## src/rtl/hazard_ctrl.sv

```systemverilog
// ============================================================================
// Module   : hazard_ctrl
// Brief    : Load-use, taken-branch and multi-cycle MUL hazard/stall control
//            for the 5-stage pipeline, with a saturating stall-cycle counter.
// Revision : 1.0 - initial release
// ============================================================================
`default_nettype none

module hazard_ctrl #(
    parameter int MUL_LATENCY = 4,
    parameter int STALL_CNT_W = 16
) (
    input  logic                   clk,
    input  logic                   reset,
    input  logic                   id_valid,
    input  logic [4:0]             id_rs,
    input  logic [4:0]             id_rt,
    input  logic                   id_uses_rt,
    input  logic                   ex_mem_read,
    input  logic [4:0]             ex_rd,
    input  logic                   ex_is_mul,
    input  logic                   ex_branch_taken,
    output logic                   pc_write,
    output logic                   ifid_write,
    output logic                   idex_write,
    output logic                   idex_bubble,
    output logic                   ifid_flush,
    output logic                   exmem_bubble,
    output logic                   mul_start,
    output logic                   mul_busy,
    output logic [STALL_CNT_W-1:0] stall_cycles
);

    typedef enum logic [1:0] {
        ST_IDLE     = 2'd0,
        ST_MUL_BUSY = 2'd1,
        ST_MUL_LAST = 2'd2
    } state_t;

    // A 2-cycle MUL has no BUSY phase: the start cycle is its only stall.
    localparam logic [3:0] c_CNT_INIT = 4'(MUL_LATENCY - 2);
    localparam state_t     c_MUL_NEXT = (MUL_LATENCY == 2) ? ST_MUL_LAST : ST_MUL_BUSY;

    state_t                 r_state;
    logic [3:0]             r_cnt;
    logic [STALL_CNT_W-1:0] r_stall_cycles;

    logic w_idle;
    logic w_load_use_raw;
    logic w_mul_enter;
    logic w_mul_stall;
    logic w_branch;
    logic w_load_use;

    // Detection is only live in IDLE and is suppressed while reset is held.
    assign w_idle         = (r_state == ST_IDLE) & ~reset;
    assign w_load_use_raw = id_valid & ex_mem_read & (ex_rd != 5'd0) &
                            ((ex_rd == id_rs) | (id_uses_rt & (ex_rd == id_rt)));

    assign w_mul_enter = w_idle & ex_is_mul;
    assign w_mul_stall = w_mul_enter | ((r_state == ST_MUL_BUSY) & ~reset);
    assign w_branch    = w_idle & ~ex_is_mul & ex_branch_taken;
    assign w_load_use  = w_idle & ~ex_is_mul & ~ex_branch_taken & w_load_use_raw;

    assign pc_write     = ~(w_mul_stall | w_load_use);
    assign ifid_write   = ~(w_mul_stall | w_load_use);
    assign idex_write   = ~w_mul_stall;
    assign idex_bubble  = w_branch | w_load_use;
    assign ifid_flush   = w_branch;
    assign exmem_bubble = w_mul_stall;
    assign mul_start    = w_mul_enter;
    assign mul_busy     = (r_state != ST_IDLE);
    assign stall_cycles = r_stall_cycles;

    always_ff @(posedge clk or posedge reset) begin
        if (reset) begin
            r_state <= ST_IDLE;
            r_cnt   <= 4'd0;
        end else begin
            case (r_state)
                ST_IDLE: begin
                    if (ex_is_mul) begin
                        r_state <= c_MUL_NEXT;
                        r_cnt   <= c_CNT_INIT;
                    end
                end
                ST_MUL_BUSY: begin
                    if (r_cnt == 4'd1) begin
                        r_state <= ST_MUL_LAST;
                    end else begin
                        r_cnt <= r_cnt - 4'd1;
                    end
                end
                ST_MUL_LAST: begin
                    r_state <= ST_IDLE;
                end
                default: begin
                    r_state <= ST_IDLE;
                end
            endcase
        end
    end

    always_ff @(posedge clk or posedge reset) begin
        if (reset) begin
            r_stall_cycles <= '0;
        end else if (!pc_write && (r_stall_cycles != {STALL_CNT_W{1'b1}})) begin
            r_stall_cycles <= r_stall_cycles + 1'b1;
        end
    end

endmodule

`default_nettype wire

```

## config.mk

```make
export PLATFORM = ihp-sg13g2
export DESIGN_NAME = hazard_ctrl
export DESIGN_NICKNAME = d
export VERILOG_FILES = /design/src/rtl/hazard_ctrl.sv
export SDC_FILE = /design/constraint.sdc
export NUM_CORES = 1
export LEC_CHECK = 0
export BUFFER_PORTS_ARGS = -buffer_cell sg13g2_buf_2
export CAP_MARGIN = 25
export CORE_MARGIN = 35
export CORE_UTILIZATION = 51
export CTS_CLUSTER_DIAMETER = 100
export CTS_CLUSTER_SIZE = 6
export DETAILED_ROUTE_END_ITERATION = 10
export PLACE_DENSITY = 0.79
export SYNTH_ARGS = -nofsm -noshare
export SYNTH_HDL_FRONTEND = slang
export SYNTH_SLANG_ARGS = --single-unit
```

## constraint.sdc

```tcl
create_clock -name clk -period 1.9 [get_ports clk]
set_input_delay 0 -clock clk [delete_from_list [all_inputs] [get_ports clk]]
set_output_delay 0 -clock clk [all_outputs]
set_load 0.03 [all_outputs]
```

==> impl_metrics.prom <==
# TYPE chip_impl_metric gauge
chip_impl_info{name="crit_path_end_kind",value="flip-flop"} 1
chip_impl_metric{name="grt_max_degree",unit=""} 9
chip_impl_metric{name="cts.reportedPaths.clkPinSlew",unit="ns"} 0.07
chip_impl_metric{name="number_of_vias_per_cell_after_detailed_routing",unit=""} 5.86
chip_impl_metric{name="fp.dieH",unit="um"} 136
chip_impl_metric{name="cts.htree.levels",unit=""} 2
chip_impl_metric{name="antenna_cells",unit=""} 0
chip_impl_metric{name="route.final.wire_length",unit="um"} 5280
chip_impl_info{name="worstSetupPathType",value="flip-flop to flip-flop"} 1
chip_impl_metric{name="nNetsFinal",unit=""} 211
chip_impl_info{name="crit_start",value="stall_cycles[1]"} 1
chip_impl_info{name="grt_setup_unrepaired",value="false"} 1
chip_impl_metric{name="irDropWorstVdd",unit="uV"} 3600
chip_impl_metric{name="final.period_utilization",unit="%"} 85.7
chip_impl_metric{name="cap_violations",unit=""} 0
chip_impl_metric{name="cp_num_buf_inv",unit=""} 2
chip_impl_metric{name="yosys_warnings",unit=""} 1
chip_impl_metric{name="final_layout_size_suffix_gt1_share",unit="%"} 27.5
chip_impl_metric{name="initial_core_util",unit="%"} 56.2
chip_impl_info{name="timing.critical_path.cells",value="nand4_1, nor4_2, nand4_1, buf_1, buf_1, nand4_1, xnor2_1"} 1
chip_impl_metric{name="timing.clock.skew",unit="ns"} 0.00979
chip_impl_metric{name="netlist-cell-type-count",unit=""} 25
chip_impl_metric{name="detailed_place_hpwl",unit="um"} 4520
chip_impl_metric{name="die_area",unit="mm^2"} 0.0186
chip_impl_info{name="holdCritStartpoint",value="id_valid"} 1
chip_impl_metric{name="finalSetupViolCount",unit=""} 0
chip_impl_metric{name="first_pass_iters",unit=""} 4
chip_impl_info{name="cell_at_the_root_of_the_clock_tree",value="sg13g2_buf_2"} 1
chip_impl_metric{name="post_cts_hold_buffer_count",unit=""} 0
chip_impl_metric{name="clock_sink_count",unit=""} 22
chip_impl_info{name="worst_setup_path_start_kind",value="flip-flop"} 1
chip_impl_metric{name="grt_pass1_wl",unit="um"} 7680
chip_impl_info{name="worstReg2RegStart",value="stall_cycles[1]"} 1
chip_impl_metric{name="io_buffers",unit=""} 45
chip_impl_metric{name="total_congestion_overflow_after_global_routing",unit=""} 0
chip_impl_metric{name="fanout_violations",unit=""} 0
chip_impl_metric{name="netSwitchingFraction",unit="%"} 30.8
chip_impl_metric{name="power.combinational.fraction",unit="%"} 30.4
chip_impl_metric{name="avgRoutedWirePerCell",unit="um"} 27.9
chip_impl_metric{name="timing.critical_path.arrival",unit="ns"} 1.69
chip_impl_metric{name="p_per_area",unit="mW/mm^2"} 547
chip_impl_metric{name="fp.dieW",unit="um"} 136
chip_impl_metric{name="cp_data_required_time",unit="ns"} 1.96
chip_impl_metric{name="slew_headroom",unit="%"} 86.5
chip_impl_metric{name="critical-path-max-stage-delay",unit="ns"} 0.33
chip_impl_info{name="slowest_stage",value="sg13g2_nor4_2"} 1
chip_impl_metric{name="timing.final.crit_period",unit="ns"} 1.63
chip_impl_info{name="tritoncts_clock_tree",value="done"} 1
chip_impl_metric{name="core",unit="mm^2"} 0.00398
chip_impl_metric{name="postCtsSetupBuffers",unit=""} 0
chip_impl_info{name="top_family_by_delay_on_critical_path",value="simple AND/OR/NAND/NOR gates"} 1
chip_impl_metric{name="cellLeakagePower",unit="nW"} 93.7
chip_impl_metric{name="total_switching_power",unit="mW"} 0.457
chip_impl_metric{name="sequentialPowerShare",unit="%"} 59.6
chip_impl_metric{name="remaining_drc_errors",unit=""} 0
chip_impl_metric{name="via_count",unit=""} 1107
chip_impl_metric{name="max-clock-path-buffers",unit=""} 2
chip_impl_metric{name="finalWorstSetupSlack",unit="ns"} 0.271
chip_impl_metric{name="grt_pass1_vias",unit=""} 1086
chip_impl_metric{name="cts_made_buffers",unit=""} 5
chip_impl_metric{name="syn_area_per_cell",unit="um^2"} 16.7
chip_impl_metric{name="synth-seq-cells",unit=""} 22
chip_impl_metric{name="clk-insertion-delay-late",unit="ns"} 0.19
chip_impl_metric{name="timing.fmax",unit="MHz"} 614
chip_impl_metric{name="synth.net_count",unit=""} 156
chip_impl_metric{name="flow.area_growth_from_synthesis",unit="%"} 21.3
chip_impl_info{name="run_status",value="finished, final reports clean"} 1
chip_impl_metric{name="first_iter_violations",unit=""} 70
chip_impl_metric{name="total_power",unit="mW"} 1.49
chip_impl_metric{name="clkPwrFrac",unit="%"} 9.9
chip_impl_info{name="path_common_cell",value="sg13g2_nand4_1"} 1
chip_impl_metric{name="grt_usage",unit="%"} 3.91
chip_impl_metric{name="syn_inst",unit=""} 134
chip_impl_metric{name="placement.setup.worst_slack",unit="ns"} 0.341
chip_impl_metric{name="yosysSeqAreaShare",unit="%"} 48.2
chip_impl_metric{name="number_of_hold_violations_in_the_final_report",unit=""} 0
chip_impl_metric{name="tapCellCount",unit=""} 0
chip_impl_metric{name="timing_worst_slew_pin_value",unit="ns"} 0.339
chip_impl_metric{name="gp_congestion",unit=""} 0.489
chip_impl_metric{name="p_int",unit="mW"} 1.03
chip_impl_metric{name="synth_area",unit="mm^2"} 0.00224
chip_impl_metric{name="setup_total_negative_slack",unit="ns"} 0
chip_impl_metric{name="floorplan_row_count",unit=""} 16
chip_impl_info{name="holdCritPathClass",value="input port to flip-flop"} 1
chip_impl_metric{name="drv_slew",unit=""} 0
chip_impl_metric{name="post_cts.resized_instances",unit=""} 0
chip_impl_metric{name="initial_antenna_violation_count",unit=""} 0
chip_impl_metric{name="final_antenna_net_count",unit=""} 0
chip_impl_metric{name="ios",unit=""} 46
chip_impl_metric{name="worst-path-max-fanout",unit=""} 7
power by group through the flow:
stage,clock network (mW),logic [mW],registers (mW)
global placement,0,0.445,0.888
CTS,0.156,0.460,0.884
finish,0.148,0.452,0.886
detailed placement,0,0.457,0.896
floorplan,0,0.240,0.941
global route,0.173,0.496,0.893
area by class of cell:
type	count	area [um^2]
flip-flops and latches	22	1080
multi-input cells	96	1050
clock buffers	5	45.4
repair buffers	52	461
inverters	12	65.3
clock inverters	2	10.9
fillers	201	1260
registers in the layout, summed over array words and instances, names as in the netlist:
signal,cells
r_cnt,4
r_state,2
stall_cycles,16
worst paths after layout:
kind / to / slack, ns / depth (start not counted)
worst max register to register: stall_cycles[3] / 0.27 / 7
min in group asynchronous: stall_cycles[13] / 0.19 / 2
worst min register to register: stall_cycles[4] / 0.31 / 1
worst max-delay path: stall_cycles[3] / 0.27 / 7
max in group asynchronous: stall_cycles[2] / 1.41 / 3
worst min-delay path: stall_cycles[6] / 0.15 / 5
placed cells by master, fill, tap and decap left out:
| cell | netlist | routed |
|---|---|---|
| sg13g2_nor2_1 | 5 | 5 |
| sg13g2_and2_1 | 7 | 7 |
| sg13g2_nor3_1 | 6 | 6 |
| sg13g2_a22oi_1 | 4 | 4 |
| sg13g2_or2_1 | 2 | 2 |
| sg13g2_nand2b_1 | 3 | 3 |
| sg13g2_mux2_1 | 1 | 1 |
| sg13g2_nand4_1 | 10 | 10 |
| sg13g2_and4_1 | 2 | 2 |
| sg13g2_xnor2_1 | 13 | 13 |
| sg13g2_o21ai_1 | 8 | 8 |
| sg13g2_a21oi_1 | 3 | 3 |
| sg13g2_dfrbpq_1 | 22 | 22 |
| sg13g2_nand3b_1 | 1 | 1 |
| sg13g2_and3_1 | 3 | 3 |
| sg13g2_nand3_1 | 6 | 6 |
| sg13g2_nor2b_1 | 2 | 2 |
| sg13g2_nand2_1 | 5 | 5 |
| sg13g2_buf_2 | 2 | 51 |
| sg13g2_inv_1 | 12 | 14 |
| sg13g2_nor4_1 | 5 | 5 |
| sg13g2_nor4_2 | 1 | 1 |
| sg13g2_buf_1 | 1 | 6 |
| sg13g2_xor2_1 | 9 | 9 |
kinds of logic (layout without fill, tap and decap cells):
family,count (synthesis),count (layout),share of synthesized area [%]
simple gates,58,58,25.6
buf+inv,16,71,4.70
compound gates,15,15,6.40
flops,22,22,48.2
mux,1,1,0.811
xor+xnor,22,22,14.3
cells in the mapped netlist (all sizes together):
cell type   n  area (um^2)
nand3b      1         12.7
nor2b       2         18.1
or2         2         18.1
o21ai       8         72.6
nand4      10          109
nor3        6         54.4
nor2        5         36.3
xor2        9          131
a22oi       4         43.4
nand3       6         54.4
dfrbpq     22         1080
inv        12         65.3
mux2        1         18.1
nor4        6         76.2
nand2       5         36.3
buf         4         39.9
and3        3         38.1
a21oi       3         27.2
nand2b      3         27.2
and4        2         29.0
and2        7         63.5
xnor2      13          189
routing by layer:
metal   GRT usage (%)  up-vias  wire length (um)
Metal5              0        -                 7
Metal4              0        2               107
Metal2           11.3      488              3370
Metal3           5.01       27              1790
Metal1              -      590                 -
worst min-delay path, stage by stage:
cell and delay [ns]:
sg13g2_buf_2 0.06, sg13g2_nand4_1 0.05, sg13g2_nor2_1 0.06, sg13g2_o21ai_1 0.10, sg13g2_o21ai_1 0.04
metrics by stage:
stage	utilization, %	instance area (um^2)	cells	hold WS (ns)
floorplan	-	2240	134	0.0796
global placement	66.8	2660	182	0.225
detailed placement	66.8	2660	182	0.228
CTS	68.2	2710	189	0.132
global route	68.2	2710	189	0.149
finish	68.2	2710	189	0.147
(Power assumes the default switching activity.)
